[src/rtl/encoder_8x3_if.sv]
// Bus between a one-hot requester and the registered 8-to-3 encoder.
// The requester drives D; the encoder returns the index {A,B,C} plus V and ERR.
interface encoder_8x3_if;
    logic [7:0] D;
    logic       A;
    logic       B;
    logic       C;
    logic       V;
    logic       ERR;

    modport master (output D, input A, B, C, V, ERR);
    modport slave  (input D, output A, B, C, V, ERR);
endinterface

[src/rtl/encoder_8x3.sv]
// Registered 8-to-3 priority encoder: highest set bit of D wins.
// V flags any request; ERR flags a multi-hot request. One-cycle latency.
module encoder_8x3 (
    input  logic          clk,
    input  logic          rst,
    encoder_8x3_if.slave  bus
);
    logic [2:0] idx;
    logic       any;
    logic       multi;
    logic [2:0] idx_q;
    logic       v_q;
    logic       err_q;

    // Ascending scan, so the last hit (highest index) overrides lower ones.
    always_comb begin
        idx = 3'd0;
        for (int i = 0; i < 8; i++) begin
            if (bus.D[i]) idx = 3'(i);
        end
    end

    assign any   = |bus.D;
    // Clearing the lowest set bit leaves something only if two or more were set.
    assign multi = |(bus.D & (bus.D - 8'd1));

    always_ff @(posedge clk or posedge rst) begin
        if (rst) begin
            idx_q <= 3'd0;
            v_q   <= 1'b0;
            err_q <= 1'b0;
        end else begin
            idx_q <= idx;
            v_q   <= any;
            err_q <= multi;
        end
    end

    assign bus.A   = idx_q[2];
    assign bus.B   = idx_q[1];
    assign bus.C   = idx_q[0];
    assign bus.V   = v_q;
    assign bus.ERR = err_q;
endmodule

[src/flat_wrapper.sv]
// flat-port wrapper written by rule: the top's interface ports become plain ports
module encoder_8x3_flat 
  (clk, rst, bus_D, bus_A, bus_B, bus_C, bus_V, bus_ERR);
  encoder_8x3_if bus_i ();
  input  logic clk;
  input  logic rst;
  input wire logic [$bits(bus_i.D)-1:0] bus_D;
  output wire logic [$bits(bus_i.A)-1:0] bus_A;
  output wire logic [$bits(bus_i.B)-1:0] bus_B;
  output wire logic [$bits(bus_i.C)-1:0] bus_C;
  output wire logic [$bits(bus_i.V)-1:0] bus_V;
  output wire logic [$bits(bus_i.ERR)-1:0] bus_ERR;
  assign bus_i.D = bus_D;
  assign bus_A = bus_i.A;
  assign bus_B = bus_i.B;
  assign bus_C = bus_i.C;
  assign bus_V = bus_i.V;
  assign bus_ERR = bus_i.ERR;
  encoder_8x3 u_core (.clk(clk), .rst(rst), .bus(bus_i));
endmodule
[config.mk]
export PLATFORM = asap7
export DESIGN_NAME = encoder_8x3_flat
export DESIGN_NICKNAME = d
export VERILOG_FILES = /design/src/rtl/encoder_8x3_if.sv /design/src/rtl/encoder_8x3.sv /design/src/flat_wrapper.sv
export SDC_FILE = /design/constraint.sdc
export NUM_CORES = 1
export LEC_CHECK = 0
export ABC_AREA = 1
export BUFFER_PORTS_ARGS = -buffer_cell BUFx2_ASAP7_75t_R
export CAP_MARGIN = 20
export CELL_PAD_IN_SITES_DETAIL_PLACEMENT = 0
export CELL_PAD_IN_SITES_GLOBAL_PLACEMENT = 2
export CORE_MARGIN = 1
export CORE_UTILIZATION = 27
export CORNER = BC
export CTS_BUF_LIST = BUFx4_ASAP7_75t_R BUFx8_ASAP7_75t_R
export DETAILED_ROUTE_END_ITERATION = 7
export PLACE_DENSITY = 0.79
export SLEW_MARGIN = 15
export SYNTH_ARGS = -nofsm -noshare
export SYNTH_HDL_FRONTEND = slang
export SYNTH_SLANG_ARGS = --single-unit
[constraint.sdc]
# times in ps, capacitances in fF
create_clock -name clk -period 80 [get_ports clk]
set_input_delay 16 -clock clk [delete_from_list [all_inputs] [get_ports clk]]
set_output_delay 16 -clock clk [all_outputs]
set_load 2 [all_outputs]
Yosys cells after proc, flatten, opt, wreduce, memory -nomap -nowiden
Cells that the tools add are included.
{ "totals": {"register_bits": 5, "latch_bits": 0, "mem_bits_ro": 0, "wordCells": 14, "ram_bits": 0, "mem_count": 0, "in_bits": 10} }
{ "classes": {"n_eq_ne": 0, "muxes": 7, "bitwise_logic": 1, "magnitude_cmp": 0, "reduce_logical": 2, "n_addsub": 1, "n_mul": 0, "shifts": 0, "n_div": 0} }
{ "ops": {"columns": ["op", "n"], "rows": [
  ["$reduce_or A8 Y1", 2],
  ["$mux W3", 4],
  ["$and A8 B8 Y8", 1],
  ["$sub A8 B1 Y8 const B", 1],
  ["$mux W2", 2],
  ["$mux W1", 1]
]} }

Longest topological paths before layout
Gate-level depths: netlist of the first run.
{ "logic_depth": {"depth_word": 7, "ltp_mapped": 4} }

Least setup slack after synthesis of the first run
No wires, ideal clock.
{ "synth_path": {"path_kind": "input to register", "from": "in bus_D[1]", "to": "reg u_core.err_q (netlist: u_core.bus.ERR)", "setup_time_ps": 15.4, "stages": 4, "arrival_ps": 64.5, "setup_slack_ps": 0.2, "path_cell_list": "NOR2x1 -> NAND2x1 -> NAND2x1 -> NAND3x1"} }
{ "synth_via": {"elab_chain_cells": 3} }
{ "synth_lines": {"columns": ["element", "line_no", "rtl"], "rows": [
  ["from (decl)", "flat_wrapper.sv:7", "input wire logic [$bits(bus_i.D)-1:0] bus_D;"],
  ["$sub A8 B1 Y8", "encoder_8x3.sv:25", "assign multi = |(bus.D & (bus.D - 8'd1));"],
  ["$and A8 B8 Y8 *", "encoder_8x3.sv:25", null],
  ["$reduce_or A8 Y1 *", "encoder_8x3.sv:25", null],
  ["net u_core.multi", "encoder_8x3.sv:10", "logic multi;"],
  ["to (signal assigned)", "encoder_8x3.sv:35", "err_q <= multi;"],
  ["to (decl)", "encoder_8x3.sv:13", "logic err_q;"]
]} }
Mark *: on every way through the listed nets, which the timed path passes. The rest lies on a longest branch.

Worst setup path in the final report of the first run
{ "layout_path": {"from": "reg u_core.idx_q[0]", "to": "out bus_C"} }
{ "layout_lines": {"columns": ["element", "line_no", "rtl"], "rows": [
  ["from (decl)", "encoder_8x3.sv:11", "logic [2:0] idx_q;"],
  ["from (signal assigned)", "encoder_8x3.sv:33", "idx_q <= idx;"],
  ["to (decl)", "flat_wrapper.sv:10", "output wire logic [$bits(bus_i.C)-1:0] bus_C;"]
]} }
No word-level cell between the ends.

==> summary by stage, run 1 <==
STA
Setup slack on the critical path of the routed design comes to -27.8 ps. Setup repair after global routing could not meet its margin everywhere. Counting I/O delays and the setup requirement, the final critical path takes 108 ps. Headroom to the max-slew limit came out at about nine tenths. Of the available clock period, the critical path in the final layout requires 135%. The pin slew with the least headroom to its limit is 28.4 ps.

The number of endpoints failing setup at the final stage is 5. The max-slew violation count is 0. The maximum clock frequency is slightly above 9 GHz.

The final hold violation count was 0.

Power
The completed layout was analyzed and its total power is 0.312 mW. For this design the static power due to leakage is between 5 and 6 nW. Across the VDD grid, the largest voltage drop is 8930 µV. Power spread over the standard cell area amounts to 37800 nW/µm².

Route
The count of routing violations after the opening detailed-route iteration is 1. Detailed routing inserted a total of approximately 360 vias. The remaining antenna violation count is 0. The routed design has between 60 and 70 µm of wire. The first detailed-routing pass took 2 iterations. The DRC violation count after routing is 0. After detailed routing, the average wire length per cell comes to around 0.68 µm. Dividing the detail-routed via count by the number of cells gives between 3 and 4.

Synthesis
The post-synthesis xor/xnor area fraction is 0%. In this run, synthesis produced a sequential element count of 5. Synthesis produced 39 cells.

The post-synth design cell area is approximately 5 µm². The post-synthesis cell type with the largest combined area is DFFASRHQNx1. The distinct cell type count of the synthesized netlist is 11. The fraction of post-synthesis cell area in the top cell type by area is approximately two fifths. Summing the areas of all fa, ha and maj instances in the mapped netlist gives 0% of the synthesized area. The register area share after synthesis is a little under two fifths. The area share of and/or/nand/nor cells after synthesis is 38.1%. By area the synthesized netlist is led by DFFASRHQNx1 (38%), NAND2x1 (16%), OR2x6 (14%). The area fraction in compound gates after synthesis is approximately 13%. A synthesized cell averages ~0.13 µm². For this run, the number of Yosys warnings is 1. The combinational family with the most area after synthesis is simple AND/OR/NAND/NOR gates.

Layout
Fill cells in the final layout number roughly 110. The final net count is just over 80. The post-layout instance count excluding filler cells is 100. The area growth from synthesis to layout is 66.7%. The number of antenna diodes in the final layout is 0. Summing all multi-input logic gate instances after layout gives 2.52 µm². The layout cell share with drive strength beyond 1 is 45.7%. Cells fill about 48% of the core in the end. The area occupied by registers is 1.90 µm².

Clocking
The root buffer cell chosen for the clock tree is BUFx4. The clock transition at the registers of the reported paths is between 8 and 9 ps. The level count of the clock H-tree is 1. In this run the deepest clock path goes through 2 buffers. The total clock buffers created by CTS is 3. The sink count of the clock tree is 5.

The clock tree from TritonCTS is done. The post-CTS setup repair buffer count is 0.

Place
The HPWL after detailed placement is around 66 µm. Routability-driven placement finished with a final weighted congestion of approximately 0.48. The number of I/O port buffers is 14. The number of placed cells counting well taps is 93.

Global route
The via count of the first global-routing pass is between 300 and 400. The total overflow left after global routing is 0. The global-route wire length before repair is 128 µm.

Entering global routing, the biggest net connects 6 pins. The total routing resource utilization after global routing is ~2.7%.

Status
The final reports fail on negative setup slack. The run finished, with violations left.

Die
For this design the top-level I/O count stands at 15. From left edge to right edge, the die measures approximately 6.3 µm. Once the floorplan was initialized, standard cells occupied about 29% of the core. The die span in y is 6.28 µm. The area of the core region is about 17 µm². The initialized floorplan defines 15 standard-cell rows.

The die area is 39.4 µm².

Critical path
The sort of element at the start of the critical path is a flop. The setup path with the least slack is of type flop to primary output. STA classifies the critical path endpoint as a primary output. Data on the critical path is required at its endpoint by 64 ps. The peak fanout along the critical path is 1.

The arrival time of data at the critical path endpoint is about 90 ps.

Run
The count of max-cap constraint violations is 0.

Min path
The path category of the worst min-delay check is input pin to flop.
placed cells by master (no fill, tap or decap), drive strengths merged:
| cell type | instances |
|---|---|
| BUF | 27 |
| TIEHI | 5 |
| OAI21 | 2 |
| NOR2 | 2 |
| NAND3 | 1 |
| AOI21 | 2 |
| OR2 | 4 |
| NAND2 | 9 |
| AO21 | 2 |
| INV | 11 |
| DFFASRHQN | 5 |
what timing repair did:
item / in CTS / in global routing
hold buffers: 3 / 0
endpoints found under the setup margin: 5 / 5
cloned: 0 / 0
hold endpoints to repair: 6 / 0
gates resized for setup: 5 / 0
cells in the mapped netlist:
| master | n |
|---|---|
| AO21x1 | 2 |
| AOI21x1 | 2 |
| DFFASRHQNx1 | 5 |
| INVx1 | 11 |
| NAND2x1 | 9 |
| NAND3x1 | 1 |
| NOR2x1 | 1 |
| NOR2x2 | 1 |
| OAI21x1 | 2 |
| OR2x6 | 4 |
| TIEHIx1 | 1 |
critical path, cell delays in order (launching register included):
cell and delay [ps]:
DFFASRHQNx1 38, INVx1 7, BUFx3 13
layout make-up:
cell class,count,area share [%]
clock buffer,4,4.96
tap,30,10.6
tie,5,2.65
multi-input combinational,22,30.6
timing repair buffer,23,22.3
sequential,5,23.0
inverter,11,5.84
report_power, final:
part           switching [mW]  leakage [nW]  internal, mW
sequential           0.000862         0.641        0.0851
clock                  0.0366         0.304         0.118
combinational          0.0347          4.16        0.0364
metal layers:
layer	GRT usage (%)	vias to the layer above	wire [µm]
M1	-	168	-
M6	0	0	0
M2	4.05	166	21
M5	3.27	0	5
M3	4.73	19	31
M4	1.55	5	9
M7	0	-	0
sequential cells by signal, summed over array words and instances (netlist names):
register and flops:
u_core.idx_q 3, u_core.bus.V 1, u_core.bus.ERR 1
cell families after synthesis:
group                  Yosys count
AND/OR/NAND/NOR                 16
buffers and inverters           11
AO/OA/AOI/OAI                    6
flip-flops                       5
other                            1
worst paths after layout:
path	cells after the start	endpoint	from	slack, ps
min in group asynchronous	4	u_core.idx_q[0]	rst	10
worst min-delay path	3	u_core.idx_q[0]	bus_D[6]	2
max in group asynchronous	4	u_core.bus.V	rst	61
worst max-delay path	2	bus_C	u_core.idx_q[0]	-28
through the flow:
stage                     setup TNS [ps]  worst slack, ps  cell area, µm²  hold WS [ps]
after floorplan                        0            0.153            5.12          11.3
after global placement             -52.2            -17.0            7.54          25.1
after detailed placement           -53.2            -17.6            7.54          25.2
after CTS                           -140            -28.3            8.24          2.70
after global routing                -151            -31.3            8.24          2.78
final                               -138            -27.8            8.24          2.38
Note: power is estimated with default switching activity, not from simulation.
==> inputs of run 2 (changes only) <==
--- a/config.mk
+++ b/config.mk
@@ -16,6 +16,7 @@
 export CTS_BUF_LIST = BUFx4_ASAP7_75t_R BUFx8_ASAP7_75t_R
 export DETAILED_ROUTE_END_ITERATION = 7
 export PLACE_DENSITY = 0.79
+export RECOVER_POWER = 100
 export SLEW_MARGIN = 15
 export SYNTH_ARGS = -nofsm -noshare
 export SYNTH_HDL_FRONTEND = slang
==> run 2 against run 1 <==
  * The flow still finishes with violations (negative setup slack)
  * Combinational power decreased by 3.4%
  * Largest cell class unchanged
  * Global-route usage unchanged
  * Clock-buffer cell count stayed put
  * Setup slack about the same
  * Critical endpoint unchanged
  * Largest power group unchanged
  * Utilization shrank 0.77 points
  * Sequential cell count did not move
==> summary by stage, run 2 (same netlist as run 1, synthesis figures left out) <==
STA
The maximum clock frequency is 9.28 GHz (about the same). The final hold violation count was 0 (unchanged). The pin slew with the least headroom to its limit was 28.4 ps (unchanged).

The worst slew margin relative to its limit was 91.1% (unchanged). The number of endpoints failing setup at the final stage was 5 (unchanged). The final clock period utilization by the worst path is 135% (about the same). The aggregate negative setup slack is -138 ps (about the same). Setup repair after global routing missed its margin: true (unchanged). The minimum period implied by the final worst setup slack is 108 ps (about the same). The max-slew violation count came to 0 (unchanged).

The minimum setup slack in the final design is -27.8 ps (about the same).

Layout
The post-layout instance count excluding filler cells is 100 (unchanged). The area growth from synthesis to layout came to 64.0% (was 66.7%). The register with the highest flop count is u_core.idx_q (unchanged). The layout cell share with drive strength beyond 1 is 45.7% (unchanged). The antenna diode count was 0 (unchanged).

The count of fill cells added during filler insertion is 107 (unchanged). Commonest cells after routing, fill and taps aside: BUFx2 (13), INVx1 (11), BUFx3 (10) (was BUFx2 (12), INVx1 (11), BUFx3 (11)). The final net count is 81 (unchanged).

The most common cell after layout, fill and taps aside is BUFx2 (unchanged). The flip-flop count of the largest register after layout came to 3 (unchanged).

Power
The part of the total power dissipated in sequential elements is 27.8% (was 27.6%). The static leakage came to 4.87 nW (was 5.11 nW). The internal power summed over all cells is 0.238 mW (was 0.239 mW). The switching power was 0.0714 mW (was 0.0722 mW). The peak supply drop is 8820 µV (was 8930 µV). The fraction of power spent switching nets was 23.1% (was 23.2%). The combinational cell fraction of total power was 22.2% (was 22.8%).

The total power density per cell area is 38200 nW/µm² (was 37800 nW/µm²). The portion of total power attributed to the clock network is 50.0% (was 49.6%). The total power came to 0.309 mW (was 0.312 mW).

Clocking
The total clock buffers created by CTS is 3 (unchanged). The post-CTS setup repair buffer count was 0 (unchanged). The sink count of the clock tree is 5 (unchanged). The clock transition at the registers of the reported paths is 8 ps (about the same). The clock tree from TritonCTS is done (unchanged). The maximum clock insertion buffer count is 2 (unchanged). The level count of the clock H-tree is 1 (unchanged). The root buffer cell is BUFx4 (unchanged).

Place
The detailed placement HPWL was 65.8 µm (unchanged). The number of I/O port buffers is 14 (unchanged). The routability congestion estimate from global placement is 0.478 (unchanged). The number of placed cells counting well taps is 93 (unchanged).

Min path
The worst-case hold path end point was u_core.idx_q[0] (unchanged). The path category of the worst min-delay check is input pin to flop (unchanged). The cell count of the worst hold path is 3 (unchanged). The startpoint of the most critical hold path is bus_D[6] (unchanged).

Run
The count of max-cap constraint violations is 0 (unchanged).

Route
The length of the first detailed-routing pass in iterations is 2 (unchanged). The remaining antenna violation count is 0 (unchanged). The top metal layer carrying routed signals is M5 (unchanged). The count of routing violations after the opening detailed-route iteration is 1 (unchanged). The DRC violation count after routing is 0 (unchanged). The total M3 wirelength after detailed routing came to 31 µm (unchanged). The average wire per cell in the routed design is 0.680 µm (unchanged).

The length of routed wiring on M2 is 21 µm (unchanged). The aggregate routed wire length is 68 µm (unchanged). The routed length on M4 is 9 µm (unchanged).

The number of vias per cell after detailed routing came to 3.60 (was 3.58). The vias after detailed routing is 360 (was 358).

Critical path
The arrival time of data at the critical path endpoint is 92 ps (about the same). Cell-by-cell trace of the critical path: INVx1, BUFx3 (unchanged). The cell with the largest stage delay on the worst path is DFFASRHQNx1 (unchanged). The worst stage delay on the critical path is 38 ps (about the same).

The endpoint type of the worst setup path was a primary output (unchanged). The peak fanout along the critical path is 1 (unchanged). The sort of element at the start of the critical path is a flop (unchanged). The required arrival time at the worst endpoint is 64 ps (about the same).

The startpoint-to-endpoint class of the critical path is flop to primary output (unchanged).

Die
The die area was 39.4 µm² (unchanged). The site row count is 15 (unchanged). The die span in y is 6.28 µm (unchanged). The number of top-level design ports is 15 (unchanged). The horizontal extent of the die is 6.28 µm (unchanged). The initial cell density of the core was 29.0% (unchanged). The area of the core region is 17.1 µm² (unchanged).

Status
Status: finished, violations left (unchanged). Violations in the final reports: negative setup slack (unchanged).

Global route
The total routing resource utilization after global routing was 2.70% (unchanged). The pin count of the biggest net entering global routing was 6 (unchanged). The via count of the first global-routing pass is 384 (unchanged). The global-route wire length before repair is 128 µm (unchanged). The residual overflow from global routing was 0 (unchanged).
run 2: metrics by stage:
step	instance area, µm²	util (%)	worst slack [ps]	hold slack [ps]
floorplan	5.12	-	0.153	11.3
global placement	7.54	44.2	-17.0	25.1
detailed placement	7.54	44.2	-17.6	25.2
CTS	8.24	48.3	-28.3	2.70
global route	8.11	47.5	-31.3	2.38
finish	8.11	47.5	-27.8	1.94
run 2: critical path, delay by kind of cell (launching register included):
| kind | cells | cell delay (ps) |
|---|---|---|
| buf+inv | 2 | 21 |
| flops | 1 | 38 |
run 2: repair_timing:
item,CTS,global route
gates resized for setup,5,0
setup endpoints to repair,5,5
pin swaps,0,0
hold buffers,3,0
endpoints found under the hold margin,6,0
run 2: layout make-up:
cell class | count | area, µm² | area share (%)
tie cells | 5 | 0.219 | 2.70
well taps | 30 | 0.875 | 10.8
clock buffers | 4 | 0.408 | 5.04
inverters | 11 | 0.481 | 5.94
flip-flops and latches | 5 | 1.90 | 23.4
repair buffers | 23 | 1.82 | 22.5
multi-input cells | 22 | 2.41 | 29.7
run 2: power groups by stage:
stage	sequential (mW)	clock [mW]	combinational [mW]
after global placement	0.0873	0	0.0672
after CTS	0.0860	0.156	0.0719
after global routing	0.0861	0.163	0.0724
after detailed placement	0.0874	0	0.0674
after floorplan	0.0873	0	0.0358
final	0.0860	0.155	0.0687
run 2: metal layers:
metal	GRT usage (%)	vias up
M7	0	-
M6	0	0
M5	3.27	0
M4	1.55	5
M3	4.73	17
M2	4.05	170
M1	-	168
run 2: worst max-delay path by stage:
stage,slack [ps],cells past startpoint,endpoint,start
floorplan,0.2,4,u_core.bus.ERR,bus_D[1]
global placement,-17,5,u_core.bus.ERR,bus_D[2]
detailed placement,-18,5,u_core.bus.ERR,bus_D[2]
CTS,-28,2,bus_C,u_core.idx_q[0]
global route,-31,2,bus_B,u_core.idx_q[1]
finish,-28,2,bus_C,u_core.idx_q[0]
